## config.mk

```make
export PLATFORM = asap7
export DESIGN_NAME = paddle_mover
export DESIGN_NICKNAME = d
export VERILOG_FILES = /design/src/rtl/paddle_mover.sv
export SDC_FILE = /design/constraint.sdc
export NUM_CORES = 1
export LEC_CHECK = 0
export ABC_CLOCK_PERIOD_IN_PS = 950
export BUFFER_PORTS_ARGS = -buffer_cell BUFx2_ASAP7_75t_R
export CORE_MARGIN = 1
export CORE_UTILIZATION = 35
export CORNER = BC
export CTS_BUF_LIST = BUFx4_ASAP7_75t_R BUFx8_ASAP7_75t_R BUFx16f_ASAP7_75t_R
export DETAILED_ROUTE_END_ITERATION = 16
export PLACE_DENSITY = 0.52
export SLEW_MARGIN = 20
export SYNTH_ARGS = -nofsm -noshare
export SYNTH_HDL_FRONTEND = slang
export SYNTH_SLANG_ARGS = --single-unit
```

## constraint.sdc

```tcl
# times in ps, capacitances in fF
create_clock -name pixel_clk -period 950 [get_ports pixel_clk]
set_input_delay 95 -clock pixel_clk [delete_from_list [all_inputs] [get_ports pixel_clk]]
set_output_delay 95 -clock pixel_clk [all_outputs]
set_load 3 [all_outputs]
```

## src/rtl/paddle_mover.sv

```systemverilog
// ============================================================================
// paddle_mover
// ----------------------------------------------------------------------------
// Object-motion controller for the SVGA game pipeline. Owns the on-screen
// object's position, moves it once every FRAMES_PER_ACTION frames from the
// direction buttons (with speed ramping), the accelerometer, or an autonomous
// bounce pattern, and produces the registered per-pixel draw strobe consumed
// by the RGB mux.
//
// Build option:
//   PADDLE_AUTO_EN  defined   -> AUTO bounce mode compiled in, mode cycles
//                                BUTTONS -> ACCEL -> AUTO -> BUTTONS
//                   undefined -> no AUTO logic, mode cycles BUTTONS <-> ACCEL
//
// Ports:
//   pixel_clk           in   1   pixel clock, all logic on rising edge
//   rst                 in   1   synchronous active-high reset
//   h_coord             in  11   current pixel column
//   v_coord             in  10   current pixel row
//   button_u/d/l/r      in   1   debounced direction levels
//   button_c            in   1   mode-change level, rising edge acts
//   accel_x, accel_y    in   8   signed two's-complement tilt
//   obj_h               out 11   object left edge
//   obj_v               out 10   object top edge
//   obj_draw            out  1   current pixel lies inside the object (1-cycle latency)
//   mode                out  2   0 BUTTONS, 1 ACCEL, 2 AUTO
//   speed_h             out  5   current horizontal button speed
// ============================================================================
module paddle_mover #(
    parameter int SCREEN_W          = 800,
    parameter int SCREEN_H          = 600,
    parameter int OBJ_W             = 150,
    parameter int OBJ_H             = 10,
    parameter int FRAMES_PER_ACTION = 3,
    parameter int SPEED_MIN         = 5,
    parameter int SPEED_MAX         = 20,
    parameter int SPEED_STEP        = 1,
    parameter int ACCEL_DEADBAND    = 2
) (
    input  logic              pixel_clk,
    input  logic              rst,
    input  logic [10:0]       h_coord,
    input  logic [9:0]        v_coord,
    input  logic              button_u,
    input  logic              button_d,
    input  logic              button_l,
    input  logic              button_r,
    input  logic              button_c,
    input  logic signed [7:0] accel_x,
    input  logic signed [7:0] accel_y,
    output logic [10:0]       obj_h,
    output logic [9:0]        obj_v,
    output logic              obj_draw,
    output logic [1:0]        mode,
    output logic [4:0]        speed_h
);

    // ------------------------------------------------------------------------
    // Constants
    // ------------------------------------------------------------------------
    localparam int FC_W = (FRAMES_PER_ACTION > 1) ? $clog2(FRAMES_PER_ACTION) : 1;

    localparam logic [FC_W-1:0] FC_LAST   = FC_W'(FRAMES_PER_ACTION - 1);
    localparam logic [10:0]     LAST_H    = 11'(SCREEN_W - 1);
    localparam logic [9:0]      LAST_V    = 10'(SCREEN_H - 1);
    localparam logic [11:0]     MAX_H     = 12'(SCREEN_W - OBJ_W);
    localparam logic [11:0]     MAX_V     = 12'(SCREEN_H - OBJ_H);
    localparam logic [10:0]     RST_H     = 11'((SCREEN_W - OBJ_W) / 2);
    localparam logic [9:0]      RST_V     = 10'(SCREEN_H - OBJ_H - 90);
    localparam logic [4:0]      SPD_MIN   = 5'(SPEED_MIN);
    localparam logic [11:0]     STEP_MIN  = 12'(SPEED_MIN);
    localparam logic signed [7:0] DB_POS  = 8'(ACCEL_DEADBAND);
    localparam logic signed [7:0] DB_NEG  = 8'(-ACCEL_DEADBAND);

    typedef enum logic [1:0] {
        MODE_BUTTONS = 2'd0,
        MODE_ACCEL   = 2'd1,
        MODE_AUTO    = 2'd2
    } mode_e;

    // Direction of the previous button move on one axis; used to decide
    // whether a held button keeps ramping or restarts at the minimum speed.
    typedef enum logic [1:0] {
        DIR_NONE = 2'd0,
        DIR_NEG  = 2'd1,
        DIR_POS  = 2'd2
    } dir_e;

    // Outcome of the button rules for one axis on an action tick.
    typedef struct packed {
        logic       move;
        logic       inc;
        logic [4:0] step;
        logic [4:0] speed;
        dir_e       last;
    } btn_axis_t;

    // ------------------------------------------------------------------------
    // Helpers
    // ------------------------------------------------------------------------
    // Saturating speed ramp: min(s + SPEED_STEP, SPEED_MAX).
    function automatic logic [4:0] ramp(input logic [4:0] s);
        logic [5:0] t;
        t = {1'b0, s} + 6'(SPEED_STEP);
        if (t > 6'(SPEED_MAX)) ramp = 5'(SPEED_MAX);
        else                   ramp = 5'(t);
    endfunction

    // Move pos by step toward +/- and clamp into [0, lim]. The sum is formed
    // one bit wider than the coordinate so an overshoot can never wrap.
    function automatic logic [11:0] clamp_move(input logic [11:0] pos,
                                               input logic [11:0] step,
                                               input logic        inc,
                                               input logic [11:0] lim);
        logic [12:0] sum;
        if (inc) begin
            sum = {1'b0, pos} + {1'b0, step};
            if (sum > {1'b0, lim}) clamp_move = lim;
            else                   clamp_move = 12'(sum);
        end else begin
            sum = '0;
            if (pos < step) clamp_move = '0;
            else            clamp_move = pos - step;
        end
    endfunction

    // True when the same move would be limited by the clamp.
    function automatic logic clamp_hit(input logic [11:0] pos,
                                       input logic [11:0] step,
                                       input logic        inc,
                                       input logic [11:0] lim);
        if (inc) clamp_hit = ({1'b0, pos} + {1'b0, step}) > {1'b0, lim};
        else     clamp_hit = pos < step;
    endfunction

    // Button rules for one axis. A move in the same direction as the previous
    // action uses the ramped speed; a new direction restarts at SPEED_MIN.
    // Either way the stored speed is the step just used, ramped once.
    function automatic btn_axis_t button_axis(input logic       neg,
                                              input logic       pos,
                                              input logic [4:0] speed,
                                              input dir_e       last);
        btn_axis_t res;
        dir_e      d;
        res.move  = 1'b0;
        res.inc   = 1'b0;
        res.step  = SPD_MIN;
        res.speed = SPD_MIN;
        res.last  = DIR_NONE;
        if (neg ^ pos) begin
            d         = pos ? DIR_POS : DIR_NEG;
            res.move  = 1'b1;
            res.inc   = pos;
            res.step  = (d == last) ? speed : SPD_MIN;
            res.speed = ramp(res.step);
            res.last  = d;
        end
        return res;
    endfunction

    // ------------------------------------------------------------------------
    // State
    // ------------------------------------------------------------------------
    mode_e           r_mode;
    mode_e           w_mode_next;
    logic            r_eof;
    logic [FC_W-1:0] r_frame_cnt;
    logic            r_btn_c_d;
    logic            r_obj_draw;
    logic [10:0]     r_obj_h,   w_obj_h_next;
    logic [9:0]      r_obj_v,   w_obj_v_next;
    logic [4:0]      r_speed_h, w_speed_h_next;
    logic [4:0]      r_speed_v, w_speed_v_next;
    dir_e            r_last_h,  w_last_h_next;
    dir_e            r_last_v,  w_last_v_next;
`ifdef PADDLE_AUTO_EN
    logic            r_dir_h,   w_dir_h_next;   // 1 = moving toward +
    logic            r_dir_v,   w_dir_v_next;
`endif

    logic            w_action;
    logic            w_c_rise;
    logic            w_in_h;
    logic            w_in_v;
    btn_axis_t       w_btn_h;
    btn_axis_t       w_btn_v;

    assign w_action = r_eof && (r_frame_cnt == '0);
    assign w_c_rise = button_c && !r_btn_c_d;

    assign w_in_h = ({1'b0, h_coord} >= {1'b0, r_obj_h}) &&
                    ({1'b0, h_coord} <= ({1'b0, r_obj_h} + 12'(OBJ_W - 1)));
    assign w_in_v = ({1'b0, v_coord} >= {1'b0, r_obj_v}) &&
                    ({1'b0, v_coord} <= ({1'b0, r_obj_v} + 11'(OBJ_H - 1)));

    // ------------------------------------------------------------------------
    // Mode state register
    // ------------------------------------------------------------------------
    // NOTE: clocked state uses non-blocking assignments so every register
    // samples the pre-edge value of its neighbours.
    always_ff @(posedge pixel_clk) begin
        if (rst) r_mode <= MODE_BUTTONS;
        else     r_mode <= w_mode_next;
    end

    // ------------------------------------------------------------------------
    // Next-state: mode sequencing and per-axis motion
    // ------------------------------------------------------------------------
    always_comb begin
        // NOTE: every signal driven here gets a default first, so no branch
        // can leave one unassigned and infer a latch.
        w_mode_next    = r_mode;
        w_obj_h_next   = r_obj_h;
        w_obj_v_next   = r_obj_v;
        w_speed_h_next = r_speed_h;
        w_speed_v_next = r_speed_v;
        w_last_h_next  = r_last_h;
        w_last_v_next  = r_last_v;
`ifdef PADDLE_AUTO_EN
        w_dir_h_next   = r_dir_h;
        w_dir_v_next   = r_dir_v;
`endif
        w_btn_h = button_axis(button_l, button_r, r_speed_h, r_last_h);
        w_btn_v = button_axis(button_u, button_d, r_speed_v, r_last_v);

        if (w_c_rise) begin
            // A mode change wins over a coincident action: no move this tick.
            case (r_mode)
                MODE_BUTTONS: w_mode_next = MODE_ACCEL;
`ifdef PADDLE_AUTO_EN
                MODE_ACCEL:   w_mode_next = MODE_AUTO;
`else
                MODE_ACCEL:   w_mode_next = MODE_BUTTONS;
`endif
                default:      w_mode_next = MODE_BUTTONS;
            endcase
            w_speed_h_next = SPD_MIN;
            w_speed_v_next = SPD_MIN;
            w_last_h_next  = DIR_NONE;
            w_last_v_next  = DIR_NONE;
`ifdef PADDLE_AUTO_EN
            w_dir_h_next   = 1'b1;
            w_dir_v_next   = 1'b1;
`endif
        end else if (w_action) begin
            case (r_mode)
                MODE_BUTTONS: begin
                    if (w_btn_h.move)
                        w_obj_h_next = 11'(clamp_move({1'b0, r_obj_h}, 12'(w_btn_h.step),
                                                      w_btn_h.inc, MAX_H));
                    if (w_btn_v.move)
                        w_obj_v_next = 10'(clamp_move({2'b0, r_obj_v}, 12'(w_btn_v.step),
                                                      w_btn_v.inc, MAX_V));
                    w_speed_h_next = w_btn_h.speed;
                    w_speed_v_next = w_btn_v.speed;
                    w_last_h_next  = w_btn_h.last;
                    w_last_v_next  = w_btn_v.last;
                end
                MODE_ACCEL: begin
                    // Positive y tilt moves left, negative right; negative x
                    // tilt moves up, positive down. Inside the deadband: still.
                    if ((accel_y > DB_POS) || (accel_y < DB_NEG))
                        w_obj_h_next = 11'(clamp_move({1'b0, r_obj_h}, STEP_MIN,
                                                      accel_y < DB_NEG, MAX_H));
                    if ((accel_x > DB_POS) || (accel_x < DB_NEG))
                        w_obj_v_next = 10'(clamp_move({2'b0, r_obj_v}, STEP_MIN,
                                                      accel_x > DB_POS, MAX_V));
                end
`ifdef PADDLE_AUTO_EN
                MODE_AUTO: begin
                    // Bounce: a clamped move parks on the limit and reverses.
                    w_obj_h_next = 11'(clamp_move({1'b0, r_obj_h}, STEP_MIN, r_dir_h, MAX_H));
                    w_obj_v_next = 10'(clamp_move({2'b0, r_obj_v}, STEP_MIN, r_dir_v, MAX_V));
                    if (clamp_hit({1'b0, r_obj_h}, STEP_MIN, r_dir_h, MAX_H))
                        w_dir_h_next = ~r_dir_h;
                    if (clamp_hit({2'b0, r_obj_v}, STEP_MIN, r_dir_v, MAX_V))
                        w_dir_v_next = ~r_dir_v;
                end
`endif
                default: ;
            endcase
        end
    end

    // ------------------------------------------------------------------------
    // Frame tick, edge detect, draw strobe and position/speed registers
    // ------------------------------------------------------------------------
    always_ff @(posedge pixel_clk) begin
        if (rst) begin
            r_eof       <= 1'b0;
            r_frame_cnt <= '0;
            r_btn_c_d   <= 1'b0;
            r_obj_draw  <= 1'b0;
            r_obj_h     <= RST_H;
            r_obj_v     <= RST_V;
            r_speed_h   <= SPD_MIN;
            r_speed_v   <= SPD_MIN;
            r_last_h    <= DIR_NONE;
            r_last_v    <= DIR_NONE;
`ifdef PADDLE_AUTO_EN
            r_dir_h     <= 1'b1;
            r_dir_v     <= 1'b1;
`endif
        end else begin
            r_eof      <= (h_coord == LAST_H) && (v_coord == LAST_V);
            r_btn_c_d  <= button_c;
            r_obj_draw <= w_in_h && w_in_v;
            // frame_cnt advances after action is sampled, so the first eof
            // after reset (count 0) is an action tick.
            if (r_eof)
                r_frame_cnt <= (r_frame_cnt == FC_LAST) ? '0 : r_frame_cnt + FC_W'(1);
            r_obj_h   <= w_obj_h_next;
            r_obj_v   <= w_obj_v_next;
            r_speed_h <= w_speed_h_next;
            r_speed_v <= w_speed_v_next;
            r_last_h  <= w_last_h_next;
            r_last_v  <= w_last_v_next;
`ifdef PADDLE_AUTO_EN
            r_dir_h   <= w_dir_h_next;
            r_dir_v   <= w_dir_v_next;
`endif
        end
    end

    assign obj_h    = r_obj_h;
    assign obj_v    = r_obj_v;
    assign obj_draw = r_obj_draw;
    assign mode     = r_mode;
    assign speed_h  = r_speed_h;

endmodule

```

After elaboration in Yosys (flattened, before gate mapping) --
Index checks and enable logic that the tools add are counted.
Word-level totals: logic and storage cells 99, input port bits 44, register bits after elaboration 42
Cells by class: multiplexer cells 28, $lt $le $gt $ge 18, bitwise logic cells 3, equal/unequal tests 10, $add $sub $neg 13, reductions and logical operators 16
Operator list (number):
- two-way mux 11 bit | 8
- two-way mux 10 bit | 8
- two-way mux 14 bit | 2
- > comparator 12 x 10 -> 1 bit, second input constant | 2
- > comparator 11 x 10 -> 1 bit, second input constant | 2
- one-hot mux 11 bit (2 select lines) | 1
- two-way mux 5 bit | 4
- one-hot mux 10 bit (2 select lines) | 1
- > comparator 8 x 3 -> 1 bit, second input constant | 2
- less-than comparator 8 x 2 -> 1 bit, second input constant | 2
- adder 11 x 3 -> 12 bit, second input constant | 1
- adder 11 x 5 -> 12 bit | 1
- adder 11 x 8 -> 12 bit, second input constant | 1
- adder 5 x 1 -> 6 bit, second input constant | 2
- > comparator 6 x 5 -> 1 bit, second input constant | 2
- <= comparator 11 x 12 -> 1 bit | 1
- adder 10 x 3 -> 11 bit, second input constant | 1
- adder 10 x 4 -> 11 bit, second input constant | 1
- adder 10 x 5 -> 11 bit | 1
- equality test 11 x 10 -> 1 bit, second input constant | 1
- >= comparator 11 bit | 1
- <= comparator 10 x 11 -> 1 bit | 1
- less-than comparator 11 x 3 -> 1 bit, second input constant | 1
- less-than comparator 11 x 5 -> 1 bit | 1
- 25 further kinds | 40

Depth between registers and ports, before layout --
depth in word-level cells 13, depth in mapped cells 17, depth with buffers taken out 16

Worst setup path after synthesis --
OpenSTA, ideal clock, no wires.
path kind input to register, from input button_u, to register r_obj_v[5], in the netlist obj_v[5], cell stages on the path 15, arrival time 416.1 ps, buffers on the path 0, required time 940.4 ps, path slack 524.3 ps, cells stage by stage INVx1 OR4x1 NAND2x1 AND2x2 NOR2x1 FAx1 FAx1 INVx1 MAJx2 MAJx2 XNOR2x2 AO31x2 AO21x1 AO221x1 AO221x1
On the way: cells in the longest elaborated chain, start to end 8, elaborated cells between the ends (all ways) 13
RTL lines:
- start: declaration | line 44 | input logic button_u,
- XOR 1 bit * | line 150 | if (neg ^ pos) begin
- two-way mux 14 bit * | line 150
- adder 10 x 5 -> 11 bit | line 117 | sum = {1'b0, pos} + {1'b0, step};
- > comparator 11 x 10 -> 1 bit | line 118 | if (sum > {1'b0, lim}) clamp_move = lim;
- two-way mux 10 bit | line 118
- two-way mux 10 bit | line 116 | if (inc) begin
- two-way mux 10 bit | line 251 | if (w_btn_v.move)
- one-hot mux 10 bit (2 select lines) | line 246 | case (r_mode)
- end signal: assignment | line 313 | r_obj_v <= w_obj_v_next;
- end: declaration | line 171 | logic [9:0] r_obj_v, w_obj_v_next;
Every way passes the cells marked *; elsewhere a longest branch is shown, timed or not. The select of a mux whose other input is x is not followed. A chain may end at the register's enable or synchronous reset.

Final worst setup path --
from input button_d, to register r_obj_v[5], in the netlist obj_v[5]
On the way: cells in the longest elaborated chain, start to end 10, elaborated cells between the ends (all ways) 16
RTL lines:
- start: declaration | line 45 | input logic button_d,
- two-way mux 2 bit | line 151 | d = pos ? DIR_POS : DIR_NEG;
- equality test 2 bit | line 154 | res.step = (d == last) ? speed : SPD_MIN;
- two-way mux 5 bit | line 154
- two-way mux 14 bit * | line 150
- adder 10 x 5 -> 11 bit | line 117
- > comparator 11 x 10 -> 1 bit | line 118
- two-way mux 10 bit | line 118
- two-way mux 10 bit | line 116
- two-way mux 10 bit | line 251
- one-hot mux 10 bit (2 select lines) | line 246
Marked as above.

==> summary.txt <==
Outcome
  – Result of the run: completed

Timing
  – Slew HR: 0.562
  – Max-slew violation count: 0
  – Setup TNS after final layout: 0 ps
  – Tcrit/Tclk final: 0.432
  – F_max: 2440 MHz
  – Final worst slack: about 540 ps
  – # setup viols final: 0
  – RSZ-0062 raised after global routing: false
  – Final hold vios: 0
  – Setup Skew: 2.86 ps
  – WHS: between 50 and 60 ps
  – Worst-Margin Slew: between 100 and 150 ps
  – Clock period minus worst slack: 411 ps

Floorplan
  – FP Rows: 58
  – Die ar.: 315 sq um
  – Boundary Pins: 73
  – Starting density of the core: 0.353
  – Die Ht: 17.7 um
  – Chip width: 17.7 um
  – Core area: about 250 sq um

Pwr
  – PD cells: 1600 nW/um^2
  – Final Power: between 100 and 150 uW
  – Lkg Pwr: 0.0663 uW
  – Peak VDD IR: between 0.7 and 0.8 mV

Logic synthesis
  – Post-synthesis cell count: roughly 800
  – Synth Warn #: 1
  – Most area-consuming cells after synthesis: DFFHQNx1 (14%), AO21x1 (9.1%), XNOR2x2 (7.0%), OA21x2 (6.1%), AO221x1 (5.7%)
  – Yosys top cell area share: 0.138
  – Post-Syn Area: 86.8 sq um
  – Yosys reg bits: 41
  – Post-synthesis sequential area ratio: 0.138
  – Post-synth top area cell: DFFHQNx1
  – Avg Inst Size Synth: approximately 0.11 sq um
  – Syn Nets: around 830
  – Count of different cell masters after synthesis: 44

Global route
  – Vias in the first global route: 6609
  – First-pass GRT wire length: between 3 and 4 mm
  – Largest net degree at the start of global routing: 32
  – GR Overflow Total: 0
  – GRT Total Usage: 0.0841

Cells and area
  – Cell Count, Final, Fillers Out: 927
  – Share of cells above drive strength 1: 0.423
  – Nets: roughly 860
  – Area delta synth->final: 6.80%
  – ANT cells: 0
  – Most common cell after layout, fill and taps aside: AO21x1
  – Commonest cells after routing, fill and taps aside: AO21x1 (90), INVx1 (73), BUFx2 (71), OA21x2 (52), AND2x2 (49)

Critical path
  – Cell Chain, Critical Path: BUFx2 > INVx2 > OR4x1 > NAND2x1 > AND2x2 > NOR2x1 > FAx1 > FAx1 > INVx1 > MAJx2 > MAJx2 > XNOR2x2 > AO31x2 > AO21x1 > AO221x1 > AO221x1
  – CP max FO: 7
  – Worst path depth: 16
  – Worst setup EP type: register
  – Setup crit start kind: input port
  – CP Data Arrival Time: 448 ps
  – WS Path Type: input port to register
  – Reg2reg path depth: 15
  – Worst Path Buf+Inv: 3
  – CP max stage delay: 42 ps
  – CP required: 988 ps
  – Delay-heaviest family, CP: adder cells
  – CP max stage cell: FAx1

Worst hold path
  – Worst Hold Depth: 2
  – Worst min path class: register to register

Clocking
  – Hold buffer count at CTS: 0
  – Clock Path Buffers: 2
  – Setup Fix Bufs, Post-CTS: 0
  – H-tree levels: 2
  – Reg clk slew, reported paths: 22 ps
  – Resize count post-CTS: 0
  – CTS tree: done
  – Clk Latency, worst-skew pair: about 45 ps
  – CTS sink cnt: 41
  – Cts bufs inserted: 5
  – Clk root buf: BUFx4

Drt
  – M2 wire length: approximately 1.0 mm
  – Via count: 7582
  – Final wirelength: between 2 and 2.5 mm
  – Vias/cell: 8.18
  – Drt pass-1 iters: 4
  – WL M4: around 140 um
  – Mean routed wirelength per cell: approximately 2.5 um
  – # DRC: 0
  – Routed wl M3: 1.08 mm
  – DRT iter0 DRCs: about 220
  – Antenna Nets Post-Route: 0

Placed design
  – Placed cells: 919
  – GP Congestion: 0.568
  – PortBufs: 71
  – Post-Place Setup Slack: a little under 500 ps
  – HPWL after DPL: 1.70 mm

Run
  – Max_cap viols: 0
-- cells in the mapped netlist (all sizes together) --
master	instances
AND2	49
AND3	35
AND4	16
AND5	5
AO21	92
AO211	2
AO22	8
AO221	34
AO222	1
AO31	1
AO32	11
AOI21	23
AOI211	5
AOI22	3
AOI221	1
BUF	50
DFFHQN	41
FA	9
INV	77
MAJ	29
NAND2	29
NAND3	1
NOR2	16
OA21	52
OA211	34
OA22	5
OA221	1
OA222	1
OA31	4
OAI21	18
OR2	31
OR3	40
OR4	14
TIELO	1
XNOR2	38
XOR2	4
-- area by class of cell --
cell class                      instances  area [sq um]
Tie cell                                1        0.0437
Clock inverter                          2         0.175
Inverter                               77          3.46
Tap cell                              116          3.38
Fill cell                            1320           153
Timing Repair Buffer                   72          5.26
Clock buffer                            6         0.831
Multi-Input combinational cell        612          67.6
Sequential cell                        41          12.0
-- metal layers --
metal  part of all wire  global-route usage  up-vias
M6                    0                   0        0
M4                0.062              0.0161       44
M5                0.019              0.0156        0
M1                    -                   -     2891
M2                 0.44               0.216     4263
M7                    0                   0        -
M3                 0.47               0.162      384
-- flip-flops by register name (all words and copies together), names as in the netlist --
signal / flops
obj_h: 11
obj_v: 10
r_speed_v: 5
speed_h: 5
r_frame_cnt: 2
r_last_h: 2
r_last_v: 2
mode: 1
obj_draw: 1
r_btn_c_d: 1
r_eof: 1
-- tightest hold or removal path, delay by kind of cell, from the launching register on --
family / cells / cell delay, ps
AO/OA/AOI/OAI: 1 / 16
flip-flops: 1 / 42
AND/OR/NAND/NOR: 1 / 8
-- power breakdown --
group          internal, uW  total, uW  switching, uW
combinational          15.2       33.8           18.6
clock                  23.5       49.6           26.1
sequential             64.7       64.9          0.214
total                   103        148           44.9
-- cells by family (layout without fill, tap and decap cells) --
family | count (synthesis) | count (layout) | share of synthesized area
compound gates | 296 | 296 | 0.390
buf+inv | 127 | 157 | 0.0830
fa+ha+maj | 38 | 38 | 0.0650
other cells | 1 | 1 | 0.000504
flops | 41 | 41 | 0.138
simple gates | 236 | 236 | 0.246
xor+xnor | 42 | 42 | 0.0776
-- worst paths after layout --
check	slack (ps)	start	end
max reg2reg	558	r_last_v[0]$_SDFFE_PP0P_	obj_v[5]$_SDFFE_PP1P_
min	53	r_frame_cnt[1]$_SDFFE_PP0P_	r_frame_cnt[1]$_SDFFE_PP0P_
min reg2reg	53	r_frame_cnt[1]$_SDFFE_PP0P_	r_frame_cnt[1]$_SDFFE_PP0P_
max	539	button_d	obj_v[5]$_SDFFE_PP1P_
-- metrics by stage --
stage	util	instance area (sq um)
finish	0.377	92.7
floorplan	-	86.8
global route	0.377	92.7
CTS	0.377	92.7
global placement	0.373	91.7
detailed placement	0.373	91.7
Power figures use the tool's default switching activity.
